File: config.mk
export PLATFORM = asap7
export DESIGN_NAME = keypad_encoder
export DESIGN_NICKNAME = d
export VERILOG_FILES = /design/src/rtl/keypad_pkg.sv /design/src/rtl/sync_2ff.sv /design/src/rtl/keypad_encoder.sv
export SDC_FILE = /design/constraint.sdc
export NUM_CORES = 1
export LEC_CHECK = 0
export ABC_CLOCK_PERIOD_IN_PS = 430
export BUFFER_PORTS_ARGS = -buffer_cell BUFx2_ASAP7_75t_R
export CORE_MARGIN = 1
export CORE_UTILIZATION = 51
export CORNER = BC
export DETAILED_ROUTE_END_ITERATION = 16
export GPL_TIMING_DRIVEN = 0
export PLACE_DENSITY_LB_ADDON = 0.15
export SYNTH_ARGS = -nofsm -noshare
export SYNTH_HDL_FRONTEND = slang
export SYNTH_SLANG_ARGS = --single-unit
File: constraint.sdc
# times in ps, capacitances in fF
create_clock -name clk -period 430 [get_ports clk]
set_input_delay 21.5 -clock clk [delete_from_list [all_inputs] [get_ports clk]]
set_output_delay 21.5 -clock clk [all_outputs]
set_load 1 [all_outputs]
File: src/rtl/keypad_pkg.sv
// Shared types and constants for the 4x4 keypad encoder: debounce states,
// matrix geometry, the key map and the column-drive reset pattern.
package keypad_pkg;

    typedef enum logic [1:0] {
        IDLE,
        PRESS_PEND,
        HELD,
        REL_PEND
    } kp_state_t;

    localparam int NUM_ROWS = 4;
    localparam int NUM_COLS = 4;

    localparam logic [NUM_COLS-1:0] COL_RESET = 4'b1110;

    // Indexed by {row, col}; entry 0 is row 0 / column 0.
    localparam logic [NUM_ROWS*NUM_COLS-1:0][3:0] KEYMAP = {
        4'hD, 4'hE, 4'hF, 4'h0,
        4'hC, 4'h9, 4'h8, 4'h7,
        4'hB, 4'h6, 4'h5, 4'h4,
        4'hA, 4'h3, 4'h2, 4'h1
    };

endpackage

File: src/rtl/sync_2ff.sv
// Two-flop synchronizer for asynchronous level inputs; resets to RESET_VAL
// so the idle state of the input is seen straight out of reset.
module sync_2ff #(
    parameter int               WIDTH     = 1,
    parameter logic [WIDTH-1:0] RESET_VAL = '0
) (
    input  logic             clk,
    input  logic             rst,
    input  logic [WIDTH-1:0] d,
    output logic [WIDTH-1:0] q
);

    logic [WIDTH-1:0] meta;

    always_ff @(posedge clk) begin
        if (rst) begin
            meta <= RESET_VAL;
            q    <= RESET_VAL;
        end else begin
            meta <= d;
            q    <= meta;
        end
    end

endmodule

File: src/rtl/keypad_encoder.sv
// 4x4 matrix keypad scanner, debouncer and hex encoder.
// Optional KEYPAD_HISTORY_EN adds a 16-bit shift history of accepted keys.
module keypad_encoder
    import keypad_pkg::*;
#(
    parameter int SCAN_DIV       = 1000,
    parameter int DEBOUNCE_SCANS = 8
) (
    input  logic        clk,
    input  logic        rst,
    output logic [3:0]  col,
    input  logic [3:0]  row,
    output logic [3:0]  key_code,
    output logic        key_valid,
    output logic        key_held
`ifdef KEYPAD_HISTORY_EN
    ,
    output logic [15:0] history
`endif
);

    localparam int DIV_W = (SCAN_DIV > 1) ? $clog2(SCAN_DIV) : 1;
    localparam int CNT_W = $clog2(DEBOUNCE_SCANS + 1);
    localparam int CIX_W = $clog2(NUM_COLS);

    logic [DIV_W-1:0] div_cnt;
    logic [CIX_W-1:0] col_idx;
    logic             slot_end;
    logic             scan_done;
    logic [3:0]       row_s;

    sync_2ff #(.WIDTH(NUM_ROWS), .RESET_VAL('1)) u_row_sync (
        .clk (clk),
        .rst (rst),
        .d   (row),
        .q   (row_s)
    );

    assign slot_end  = (div_cnt == DIV_W'(SCAN_DIV - 1));
    assign scan_done = slot_end && (col_idx == CIX_W'(NUM_COLS - 1));

    always_ff @(posedge clk) begin
        if (rst) begin
            div_cnt <= '0;
            col_idx <= '0;
            col     <= COL_RESET;
        end else if (slot_end) begin
            div_cnt <= '0;
            col_idx <= col_idx + 1'b1;
            col     <= {col[NUM_COLS-2:0], col[NUM_COLS-1]};
        end else begin
            div_cnt <= div_cnt + 1'b1;
        end
    end

    // Lowest active row in the driven column wins.
    logic       hit;
    logic [3:0] hit_code;

    always_comb begin
        hit      = 1'b0;
        hit_code = '0;
        for (int r = NUM_ROWS - 1; r >= 0; r--) begin
            if (!row_s[r]) begin
                hit      = 1'b1;
                hit_code = KEYMAP[{2'(r), col_idx}];
            end
        end
    end

    // Earliest column of the scan keeps the result; later hits are ignored.
    logic       found_acc;
    logic [3:0] code_acc;
    logic       scan_found;
    logic [3:0] scan_code;

    assign scan_found = found_acc | hit;
    assign scan_code  = found_acc ? code_acc : hit_code;

    always_ff @(posedge clk) begin
        if (rst) begin
            found_acc <= 1'b0;
            code_acc  <= '0;
        end else if (slot_end) begin
            if (scan_done) begin
                found_acc <= 1'b0;
                code_acc  <= '0;
            end else if (!found_acc && hit) begin
                found_acc <= 1'b1;
                code_acc  <= hit_code;
            end
        end
    end

    // key_valid: single-cycle strobe with no back-pressure; key_code is
    // stable while key_valid is high and stays until the next strobe.
    kp_state_t        state, state_n;
    logic [3:0]       cand, cand_n;
    logic [CNT_W-1:0] cnt, cnt_n;
    logic [3:0]       code_n;
    logic             valid_n;

    always_comb begin
        state_n = state;
        cand_n  = cand;
        cnt_n   = cnt;
        code_n  = key_code;
        valid_n = 1'b0;
        if (scan_done) begin
            case (state)
                IDLE: begin
                    if (scan_found) begin
                        state_n = PRESS_PEND;
                        cand_n  = scan_code;
                        cnt_n   = CNT_W'(1);
                    end
                end
                PRESS_PEND: begin
                    if (!scan_found) begin
                        state_n = IDLE;
                        cnt_n   = '0;
                    end else if (scan_code != cand) begin
                        cand_n = scan_code;
                        cnt_n  = CNT_W'(1);
                    end else if (cnt >= CNT_W'(DEBOUNCE_SCANS - 1)) begin
                        state_n = HELD;
                        code_n  = cand;
                        valid_n = 1'b1;
                        cnt_n   = '0;
                    end else begin
                        cnt_n = cnt + 1'b1;
                    end
                end
                HELD: begin
                    if (!scan_found) begin
                        state_n = REL_PEND;
                        cnt_n   = CNT_W'(1);
                    end
                end
                REL_PEND: begin
                    if (scan_found) begin
                        state_n = HELD;
                        cnt_n   = '0;
                    end else if (cnt >= CNT_W'(DEBOUNCE_SCANS - 1)) begin
                        state_n = IDLE;
                        cnt_n   = '0;
                    end else begin
                        cnt_n = cnt + 1'b1;
                    end
                end
                default: begin
                    state_n = IDLE;
                    cnt_n   = '0;
                end
            endcase
        end
    end

    always_ff @(posedge clk) begin
        if (rst) begin
            state     <= IDLE;
            cand      <= '0;
            cnt       <= '0;
            key_code  <= '0;
            key_valid <= 1'b0;
        end else begin
            state     <= state_n;
            cand      <= cand_n;
            cnt       <= cnt_n;
            key_code  <= code_n;
            key_valid <= valid_n;
        end
    end

    assign key_held = (state == HELD) || (state == REL_PEND);

`ifdef KEYPAD_HISTORY_EN
    always_ff @(posedge clk) begin
        if (rst) begin
            history <= '0;
        end else if (valid_n) begin
            history <= {history[11:0], cand};
        end
    end
`endif

endmodule

==> results.sh, run 1 <==
export IMPL_worst_setup_path_type="reg2reg"
export IMPL_synth_cells=287
export IMPL_powerDensity_mw_per_mm2=6920
export IMPL_dr_pass1_iters=2
export IMPL_syn_avg_cell_area_um2=0.123
export IMPL_ys_flop_type="DFFHQNx1"
export IMPL_finalSetupTns_ps=0
export IMPL_yosys_warnings=1
export IMPL_worst_hold_startpoint="row[3]"
export IMPL_slew_headroom=0.845
export IMPL_grt_pass1_vias=2373
export IMPL_route_m4_wl_um=39
export IMPL_drive_gt1_frac=0.335
export IMPL_power_total_uw=272
export IMPL_cp_end_kind="flip-flop"
export IMPL_ys_types=33
export IMPL_track_usage=0.0765
export IMPL_final_cell_mix="43 x DFFHQNx1, 33 x BUFx2, 32 x INVx1"
export IMPL_grt_max_degree=15
export IMPL_grt_overflow_total=0
export IMPL_diodes=0
export IMPL_finalSetupViolCount=0
export IMPL_area_delta_synth_final_pct=10.8
export IMPL_place_congestion=0.521
export IMPL_rsz0062_at_grt="false"
export IMPL_r2r_setup_slack_ps=150
export IMPL_num_vias=2542
export IMPL_multiInputGateArea_um2=20.1
export IMPL_period_share=0.652
export IMPL_status="finished clean"
export IMPL_cts_tree="built"
export IMPL_grt_pass1_wl_um=1070
export IMPL_seqCellArea_um2=12.5
export IMPL_critical_path_startpoint_type="flip-flop"
export IMPL_ant_nets=0
export IMPL_reg2reg_from="col_idx[1]"
export IMPL_critPathArrivalTime_ps=322
export IMPL_irDropWorstVdd_mv=1.87
export IMPL_wl_m3_um=316
export IMPL_routed_top_layer="M5"
export IMPL_coreArea_um2=66.9
export IMPL_r2r_cells=8
export IMPL_hold_end="u_row_sync.meta[3]"
export IMPL_rr_endpoint="key_code[0]"
export IMPL_finalMaxSlewViolations=0
export IMPL_rows=30
export IMPL_finalHoldViolCount=0
export IMPL_start_util=0.529
export IMPL_synth_seq_cells=43
export IMPL_io_pins=16
export IMPL_die_h_um=10.3
export IMPL_yosysSeqAreaShare=0.354
export IMPL_fin_skew_ps=5.34
export IMPL_clockRootBuffer="BUFx2"
export IMPL_die_width_um=10.3
export IMPL_clk_pin_slew_ps=32
export IMPL_dieArea_um2=107
export IMPL_portBuffers=14
export IMPL_drc=0
export IMPL_maxCapViolations=0
export IMPL_place_hpwl_um=468
export IMPL_nets=318
export IMPL_m2Wirelength_um=283
export IMPL_clockBufferDepth=2
export IMPL_period_minus_slack_ps=280
export IMPL_layout_commonest_cell="DFFHQNx1"
export IMPL_critPathMaxFanout=10
export IMPL_num_fill_cells=373
export IMPL_fmax_ghz=3.57
export IMPL_hold_path_class="in2reg"
export IMPL_cts_buffers=5
export IMPL_whs_path_depth=3
export IMPL_cts_sinks=43
export IMPL_htree_levels=2
export IMPL_vias_per_cell=6.82
export IMPL_first_iter_violations=46
export IMPL_netlist_area_um2=35.4
export IMPL_wl_um=650
export IMPL_clk_latency_ps=43
export IMPL_post_drt_wl_per_cell_um=1.74
export IMPL_worst_slew_pin_slew_ps=49.7
export IMPL_p_leak_uw=0.0262
export IMPL_syn_nets=293
export IMPL_synthArstFlopShare=0
export IMPL_cp_required_ps=472
-- per-stage QoR --
step,util,hold WS (ps),instances,area [µm²],worst slack [ps]
detailed placement,0.570,30.6,361,38.2,150
CTS,0.586,2.35,373,39.2,153
floorplan,-,26.1,287,35.4,165
global route,0.586,1.84,373,39.2,141
finish,0.586,3.15,373,39.2,150
global placement,0.570,30.4,361,38.2,151
-- worst max-delay path by stage --
stage	startpoint	end	cells after the start
CTS	col_idx[1]	key_code[1]	8
global placement	col_idx[1]	key_code[0]	8
global route	col_idx[1]	key_code[2]	8
finish	col_idx[1]	key_code[0]	8
detailed placement	col_idx[1]	key_code[1]	8
floorplan	col_idx[1]	cnt[1]	8
-- where the power goes --
group          switching (µW)  total (µW)  internal (µW)
Clock                    55.6        90.9           35.3
Combinational            14.4        26.6           12.2
Sequential               2.13         154            152
-- timing repair --
action | 4_1_cts | 5_1_grt
gates resized for setup | 0 | 0
setup buffers | 0 | 0
hold endpoints to repair | 4 | 0
endpoints found under the setup margin | 0 | 0
hold buffers | 4 | 0
-- critical path: stages, from the launching register on --
cell	delay, ps
DFFHQNx1	57
NOR2x1	26
AO21x1	28
AO221x1	24
OR3x1	21
BUFx2	23
OR5x1	48
OR3x1	24
OA211x2	25
-- sequential cells by signal, summed over array words and instances, names as in the netlist --
signal	count
col_idx	2
found_acc	1
key_code	4
key_valid	1
u_row_sync.q	4
code_acc	4
state	2
cand	4
u_row_sync.meta	4
div_cnt	10
cnt	3
col	4
-- cell families (layout without fill, tap and decap cells) --
family                   count (synthesis)  after routing  share of synthesized area
AO/OA/AOI/OAI                           61             61                      0.199
AND/OR/NAND/NOR                        132            132                      0.348
flip-flops                              43             43                      0.354
XOR/XNOR                                 4              4                     0.0181
adder cells (fa/ha/maj)                  1              1                    0.00371
buffers and inverters                   46             72                     0.0766
-- per-layer routing --
layer | up-vias | GRT usage
M4 | 12 | 0.0180
M3 | 100 | 0.154
M2 | 1389 | 0.179
M7 | - | 0
M6 | 0 | 0
M1 | 1041 | -
M5 | 0 | 0.0183
-- layout make-up --
cell class	count	share of cell area
Tap cell	60	0.0446
Buffer	14	0.0334
Inverter	32	0.0357
Sequential cell	43	0.320
Clock inverter	2	0.00446
Timing Repair Buffer	18	0.0334
Clock buffer	6	0.0152
Multi-Input combinational cell	198	0.514
-- Yosys cell counts, types with 3 or more instances --
cell | n | share of area
DFFHQNx1 | 43 | 0.35
INVx1 | 32 | 0.040
OR3x1 | 23 | 0.057
AND2x2 | 20 | 0.049
AO21x1 | 19 | 0.047
NAND2x1 | 19 | 0.047
AND3x1 | 17 | 0.042
NOR2x1 | 14 | 0.035
OR2x2 | 13 | 0.032
OA21x2 | 11 | 0.032
BUFx2 | 10 | 0.021
OA211x2 | 9 | 0.030
OR4x1 | 7 | 0.020
OAI21x1 | 5 | 0.016
OR5x1 | 5 | 0.016
AOI211x1 | 4 | 0.020
AOI21x1 | 4 | 0.013
BUFx6f | 4 | 0.016
AND4x1 | 3 | 0.0086
AND5x1 | 3 | 0.0099
NOR3x1 | 3 | 0.014
OAI22x1 | 3 | 0.012
No activity file was read; power rests on OpenSTA's default activity.
==> run 2, diff against run 1 <==
--- a/config.mk
+++ b/config.mk
@@ -5,7 +5,8 @@
 export SDC_FILE = /design/constraint.sdc
 export NUM_CORES = 1
 export LEC_CHECK = 0
-export ABC_CLOCK_PERIOD_IN_PS = 430
+export ABC_AREA = 1
+export ABC_CLOCK_PERIOD_IN_PS = 256
 export BUFFER_PORTS_ARGS = -buffer_cell BUFx2_ASAP7_75t_R
 export CORE_MARGIN = 1
 export CORE_UTILIZATION = 51
==> constraint.sdc (replaced) <==
# times in ps, capacitances in fF
create_clock -name clk -period 256 [get_ports clk]
set_input_delay 12.8 -clock clk [delete_from_list [all_inputs] [get_ports clk]]
set_output_delay 12.8 -clock clk [all_outputs]
set_load 1 [all_outputs]
==> run 2 against run 1 <==
Compared with the run above:
- routed wire length decreased by 15%
- fmax increased by 13%
- core utilization increased by 1.7 points
- global-route usage decreased by 1.1 points
- synthesized cell count increased by 4.9%
- die area increased by 0.43%
- via count decreased by 8.7%
- register-to-register slack got worse by 140 ps
==> results.sh, run 2 <==
export IMPL_synth_compound_area_frac=0.219
export IMPL_rsz0062_at_grt="true"
export IMPL_placed_area_um2=38.4
export IMPL_critical_path_startpoint_type="flip-flop"
export IMPL_clk_pin_slew_ps=31
export IMPL_fin_skew_ps=3.88
export IMPL_p_leak_uw=0.0267
export IMPL_critical_path_cell_chain="NOR2x1, AND2x2, NAND2x1, OR4x1, BUFx3, NOR2x1, NAND2x2, INVx4, NAND3x1, AND3x2"
export IMPL_maxCapViolations=0
export IMPL_cp_slowest_cell="DFFHQNx1"
export IMPL_yosysMostFrequentCell="INVx1"
export IMPL_power_switching_uw=121
export IMPL_layout_commonest_cell="INVx1"
export IMPL_place_hpwl_um=414
export IMPL_first_iter_violations=8
export IMPL_worst_hold_startpoint="rst"
export IMPL_whs_path_depth=4
export IMPL_final_cell_mix="54 x INVx1, 42 x DFFHQNx1, 34 x NOR2x1"
export IMPL_finalHoldViolCount=0
export IMPL_yosys_area_share_adder=0
export IMPL_hold_path_class="in2reg"
export IMPL_finalSetupViolCount=0
export IMPL_rows=30
export IMPL_diodes=0
export IMPL_wl_um=550
export IMPL_synth_seq_cells=43
export IMPL_clk_latency_ps=41
export IMPL_worst_path_buf_inv=2
export IMPL_portBuffers=15
export IMPL_synthArstFlopShare=0
export IMPL_clockBufferDepth=2
export IMPL_vias_per_cell=5.85
export IMPL_rr_endpoint="state[0]"
export IMPL_synth_cells=301
export IMPL_finalMaxSlewViolations=0
export IMPL_synth_top_cell_area_share=0.352
export IMPL_cp_end_kind="flip-flop"
export IMPL_cts_tree="built"
export IMPL_cts_buffers=5
export IMPL_r2r_setup_slack_ps=9
export IMPL_grt_max_degree=14
export IMPL_yosys_area_share_simple=0.311
export IMPL_fmax_ghz=4.04
export IMPL_cpLargestDelayFamily="simple AND/OR/NAND/NOR gates"
export IMPL_post_drt_wl_per_cell_um=1.39
export IMPL_powerDensity_mw_per_mm2=12500
export IMPL_r2r_cells=10
export IMPL_pwr_share_seq=0.508
export IMPL_die_h_um=10.4
export IMPL_grt_pass1_vias=2295
export IMPL_drc=0
export IMPL_yosys_warnings=1
export IMPL_yosys_area_top_type="DFFHQNx1"
export IMPL_intPower_uw=385
export IMPL_period_share=0.966
export IMPL_dieArea_um2=107
export IMPL_worst_setup_path_type="reg2reg"
export IMPL_syn_avg_cell_area_um2=0.118
export IMPL_worst_slew_pin_slew_ps=53.1
export IMPL_ys_types=34
export IMPL_regMostFlops="div_cnt"
export IMPL_slew_headroom=0.834
export IMPL_path_common_cell="NOR2x1"
export IMPL_synthTopCellsByCount="54 x INVx1, 43 x DFFHQNx1, 34 x NOR2x1, 28 x NAND2x1, 23 x AO21x1"
export IMPL_swShare=0.239
export IMPL_reg2reg_from="div_cnt[0]"
export IMPL_status="finished clean"
export IMPL_ant_nets=0
export IMPL_clockRootBuffer="BUFx2"
export IMPL_place_congestion=0.573
export IMPL_grt_overflow_total=0
export IMPL_io_pins=16
export IMPL_die_width_um=10.4
export IMPL_yosysSeqAreaShare=0.352
export IMPL_fin_area_um2=40.6
export IMPL_cts_sinks=43
export IMPL_cp_required_ps=288
export IMPL_period_minus_slack_ps=247
export IMPL_nets=342
export IMPL_critPathMaxFanout=10
export IMPL_coreArea_um2=67.4
export IMPL_largest_reg_flops=10
export IMPL_hold_end="cand[3]"
export IMPL_grt_pass1_wl_um=950
export IMPL_ys_flop_type="DFFHQNx1"
export IMPL_drive_gt1_frac=0.291
export IMPL_track_usage=0.0658
export IMPL_area_delta_synth_final_pct=14.1
export IMPL_syn_nets=307
export IMPL_synth_comb_area_leader="simple AND/OR/NAND/NOR gates"
export IMPL_htree_levels=2
export IMPL_cpPeakStageDelay_ps=49
export IMPL_num_vias=2321
export IMPL_num_fill_cells=406
export IMPL_synth_xor_area_frac=0.0135
export IMPL_dr_pass1_iters=2
export IMPL_clkPwrFrac=0.389
export IMPL_irDropWorstVdd_mv=3.16
export IMPL_start_util=0.528
export IMPL_combPwrFrac=0.103
export IMPL_netlist_area_um2=35.6
export IMPL_utilization=0.603
export IMPL_synth_area_leaders="DFFHQNx1 35%, NOR2x1 8.4%, NAND2x1 6.9%"
export IMPL_critPathArrivalTime_ps=279
run 2: changes by cell type after synthesis, sizes merged, moves of 11 or more:
| cell | before | now |
|---|---|---|
| INV | 32 | 58 |
| NOR2 | 14 | 40 |
| AOI21 | 4 | 17 |
| OR3 | 26 | 1 |
| NAND2 | 19 | 30 |
| OAI21 | 5 | 19 |
run 2: power groups by stage:
stage          Sequential [µW]  Clock [µW]  Combinational, µW
2_1_floorplan              267           0               42.7
3_3_place_gp               267           0               48.5
3_5_place_dp               267           0               48.7
4_1_cts                    257         200               51.7
5_1_grt                    257         205               54.9
6_report                   257         197               52.3
run 2: through the flow:
step / instances / setup slack, ps / TNS, ps / power, µW / hold WS (ps)
floorplan: 301 / 19.3 / 0 / 310 / 17.4
global placement: 376 / 4.58 / 0 / 316 / 28.8
detailed placement: 376 / 3.53 / 0 / 316 / 29.0
CTS: 393 / 3.21 / 0 / 509 / 4.95
global route: 397 / -0.434 / -0.486 / 517 / 5.03
finish: 397 / 8.69 / 0 / 506 / 5.74
run 2: logic make-up (layout without fill, tap and decap cells):
family / after synthesis / after routing
flops: 43 / 43
buf+inv: 68 / 104
compound gates: 73 / 73
simple gates: 114 / 114
xor+xnor: 3 / 3
run 2: how the worst max path moves through the flow:
| stage | start | endpoint | slack, ps | cells past startpoint |
|---|---|---|---|---|
| after global placement | u_row_sync.q[2] | cand[3] | 5 | 10 |
| after floorplan | u_row_sync.q[2] | state[0] | 19 | 12 |
| after detailed placement | u_row_sync.q[2] | cand[3] | 4 | 10 |
| after global routing | u_row_sync.q[2] | cand[3] | -0.4 | 10 |
| final | div_cnt[0] | state[0] | 9 | 10 |
| after CTS | u_row_sync.q[2] | cand[3] | 3 | 10 |
run 2: metal layers:
| layer | global-route usage | wire length (µm) | vias to the layer above |
|---|---|---|---|
| M4 | 0.0201 | 22 | 18 |
| M2 | 0.148 | 239 | 1244 |
| M1 | - | - | 1010 |
| M3 | 0.133 | 273 | 49 |
| M6 | 0 | 0 | 0 |
| M5 | 0.0182 | 14 | 0 |
| M7 | 0 | 0 | - |
run 2: layout make-up:
class | count | area (µm²) | area share
multi-input cells | 190 | 19.3 | 0.476
flip-flops and latches | 43 | 12.6 | 0.309
inverters | 58 | 2.62 | 0.0646
repair buffers | 28 | 2.16 | 0.0531
well taps | 60 | 1.75 | 0.0431
clock buffers | 8 | 1.11 | 0.0273
plain buffers | 10 | 1.09 | 0.0269
run 2: what timing repair did:
action | CTS | global route
gates resized for setup | 0 | 1
setup buffers | 0 | 4
endpoints found under the hold margin | 5 | 0
hold buffers | 9 | 0
endpoints found under the setup margin | 0 | 6
run 2: worst reg2reg max path, delay by kind of cell (launching register included):
kind	cells	stage delay, ps
simple gates	8	161
flops	1	49
buf+inv	2	29
==> run 3, diff against run 2 <==
--- a/config.mk
+++ b/config.mk
@@ -9,7 +9,7 @@
 export ABC_CLOCK_PERIOD_IN_PS = 256
 export BUFFER_PORTS_ARGS = -buffer_cell BUFx2_ASAP7_75t_R
 export CORE_MARGIN = 1
-export CORE_UTILIZATION = 51
+export CORE_UTILIZATION = 30
 export CORNER = BC
 export DETAILED_ROUTE_END_ITERATION = 16
 export GPL_TIMING_DRIVEN = 0
==> run 3 against run 2 <==
Compared with the run above:
- non-clock buffer count down 4
- first-iteration DRC count rose to 3.1 times the previous value
- global-route usage down 2.0 points
- core utilization down 26 points
- fmax up 0.83%
- flip-flop and latch count unchanged
- count of clock-buffer cells in the layout down 2
- die area up 55%
- worst hold slack worse by 1.7 ps
- sequential power about the same
- combinational power down 2%
- critical path type unchanged
==> results.sh, run 3 (synthesized netlist as in run 2, its figures left out) <==
export IMPL_diodes=0
export IMPL_rsz0062_at_grt="false"
export IMPL_finalHoldViolCount=0
export IMPL_grt_pass1_wl_um=990
export IMPL_vias_per_cell=5.60
export IMPL_reg2reg_from="u_row_sync.q[2]"
export IMPL_power_total_uw=447
export IMPL_path_common_cell="AOI21x1"
export IMPL_clk_pin_slew_ps=19
export IMPL_first_iter_violations=25
export IMPL_clk_latency_ps=43
export IMPL_largest_reg_flops=10
export IMPL_fmax_ghz=4.08
export IMPL_cts_sinks=43
export IMPL_r2r_cells=10
export IMPL_wl_m3_um=282
export IMPL_critical_path_startpoint_type="flip-flop"
export IMPL_clockRootBuffer="BUFx4"
export IMPL_powerDensity_mw_per_mm2=11100
export IMPL_m2Wirelength_um=261
export IMPL_finalSetupTns_ps=0
export IMPL_postCtsSetupBuffers=0
export IMPL_dr_pass1_iters=2
export IMPL_coreArea_um2=117
export IMPL_finalSetupViolCount=0
export IMPL_status="finished clean"
export IMPL_cts_tree="built"
export IMPL_cts_buffers=5
export IMPL_portBuffers=15
export IMPL_grt_max_degree=13
export IMPL_worst_hold_startpoint="rst"
export IMPL_io_pins=16
export IMPL_cpPeakStageDelay_ps=52
export IMPL_irDropWorstVdd_mv=2.80
export IMPL_hold_path_class="in2reg"
export IMPL_whs_path_depth=4
export IMPL_final_cell_mix="54 x INVx1, 42 x DFFHQNx1, 33 x NOR2x1"
export IMPL_regMostFlops="div_cnt"
export IMPL_grt_pass1_vias=2346
export IMPL_cp_required_ps=292
export IMPL_num_vias=2307
export IMPL_utilization=0.345
export IMPL_rows=40
export IMPL_drc=0
export IMPL_cp_end_kind="flip-flop"
export IMPL_period_minus_slack_ps=245
export IMPL_slew_headroom=0.825
export IMPL_layout_commonest_cell="INVx1"
export IMPL_period_share=0.958
export IMPL_worst_setup_path_type="reg2reg"
export IMPL_place_congestion=0.535
export IMPL_area_delta_synth_final_pct=13.5
export IMPL_wl_um=583
export IMPL_critPathArrivalTime_ps=281
export IMPL_critical_path_cell_chain="INVx2, NAND2x1, OA21x2, AOI21x1, XOR2x2, OAI21x1, NOR2x2, AOI21x1, AO21x1, NOR2x1"
export IMPL_hold_end="cand[3]"
export IMPL_place_hpwl_um=447
export IMPL_maxCapViolations=0
export IMPL_fin_skew_ps=2.36
export IMPL_dieArea_um2=166
export IMPL_route_m4_wl_um=22
export IMPL_htree_levels=2
export IMPL_ant_nets=0
export IMPL_post_drt_wl_per_cell_um=1.42
export IMPL_nets=338
export IMPL_p_leak_uw=0.0256
export IMPL_start_util=0.304
export IMPL_rr_endpoint="cand[3]"
export IMPL_die_h_um=12.9
export IMPL_track_usage=0.0463
export IMPL_finalMaxSlewViolations=0
export IMPL_clockBufferDepth=2
export IMPL_drive_gt1_frac=0.283
export IMPL_grt_overflow_total=0
export IMPL_worst_slew_pin_slew_ps=55.9
export IMPL_cp_slowest_cell="DFFHQNx2"
export IMPL_die_width_um=12.9
export IMPL_critPathMaxFanout=8
export IMPL_r2r_setup_slack_ps=11
-- run 3: timing repair --
item / 4_1_cts / 5_1_grt
endpoints found under the setup margin: 0 / 6
hold buffers: 9 / 0
endpoints found under the hold margin: 6 / 0
gates resized for setup: 0 / 2
-- run 3: per-layer routing --
| metal | global-route usage | up-vias | part of all wire |
|---|---|---|---|
| M5 | 0.0166 | 0 | 0.027 |
| M6 | 0 | 0 | 0 |
| M1 | - | 1001 | - |
| M2 | 0.0997 | 1246 | 0.45 |
| M7 | 0 | - | 0 |
| M3 | 0.0939 | 44 | 0.48 |
| M4 | 0.0152 | 16 | 0.038 |
-- run 3: cell type report --
class / count / area, µm²
plain buffers: 10 / 1.09
clock buffers: 6 / 0.583
clock inverters: 1 / 0.0729
fillers: 619 / 76.8
inverters: 58 / 2.62
multi-input cells: 190 / 19.4
flip-flops and latches: 43 / 12.6
well taps: 80 / 2.33
repair buffers: 24 / 1.75
-- run 3: report_power, final --
part | switching, µW | internal, µW | leakage (µW)
Clock | 83.6 | 54.2 | 0.000473
Sequential | 2.64 | 255 | 0.00674
Combinational | 31.4 | 20.2 | 0.0184
-- run 3: worst max-delay path, delay by kind of cell, from the launching register on --
family / cells / cell delay, ps
buf+inv: 1 / 20
compound gates: 5 / 99
xor+xnor: 1 / 27
simple gates: 3 / 36
flops: 1 / 52
-- run 3: worst max path at each step --
stage	from	to	depth (start not counted)
after global placement	u_row_sync.q[2]	cand[3]	10
after floorplan	u_row_sync.q[2]	state[0]	12
after detailed placement	u_row_sync.q[2]	state[0]	12
after CTS	u_row_sync.q[2]	state[0]	12
after global routing	u_row_sync.q[2]	cand[3]	10
final	u_row_sync.q[2]	cand[3]	10
-- run 3: metrics by stage --
step / instances / cell area (µm²) / setup slack, ps / hold WS, ps
global route: 412 / 40.4 / 1.33 / 3.87
floorplan: 301 / 35.6 / 19.3 / 17.4
global placement: 396 / 39.0 / 0.313 / 28.9
detailed placement: 396 / 39.0 / 1.93 / 29.1
finish: 412 / 40.4 / 10.7 / 4.04
CTS: 412 / 40.3 / 5.61 / 3.35
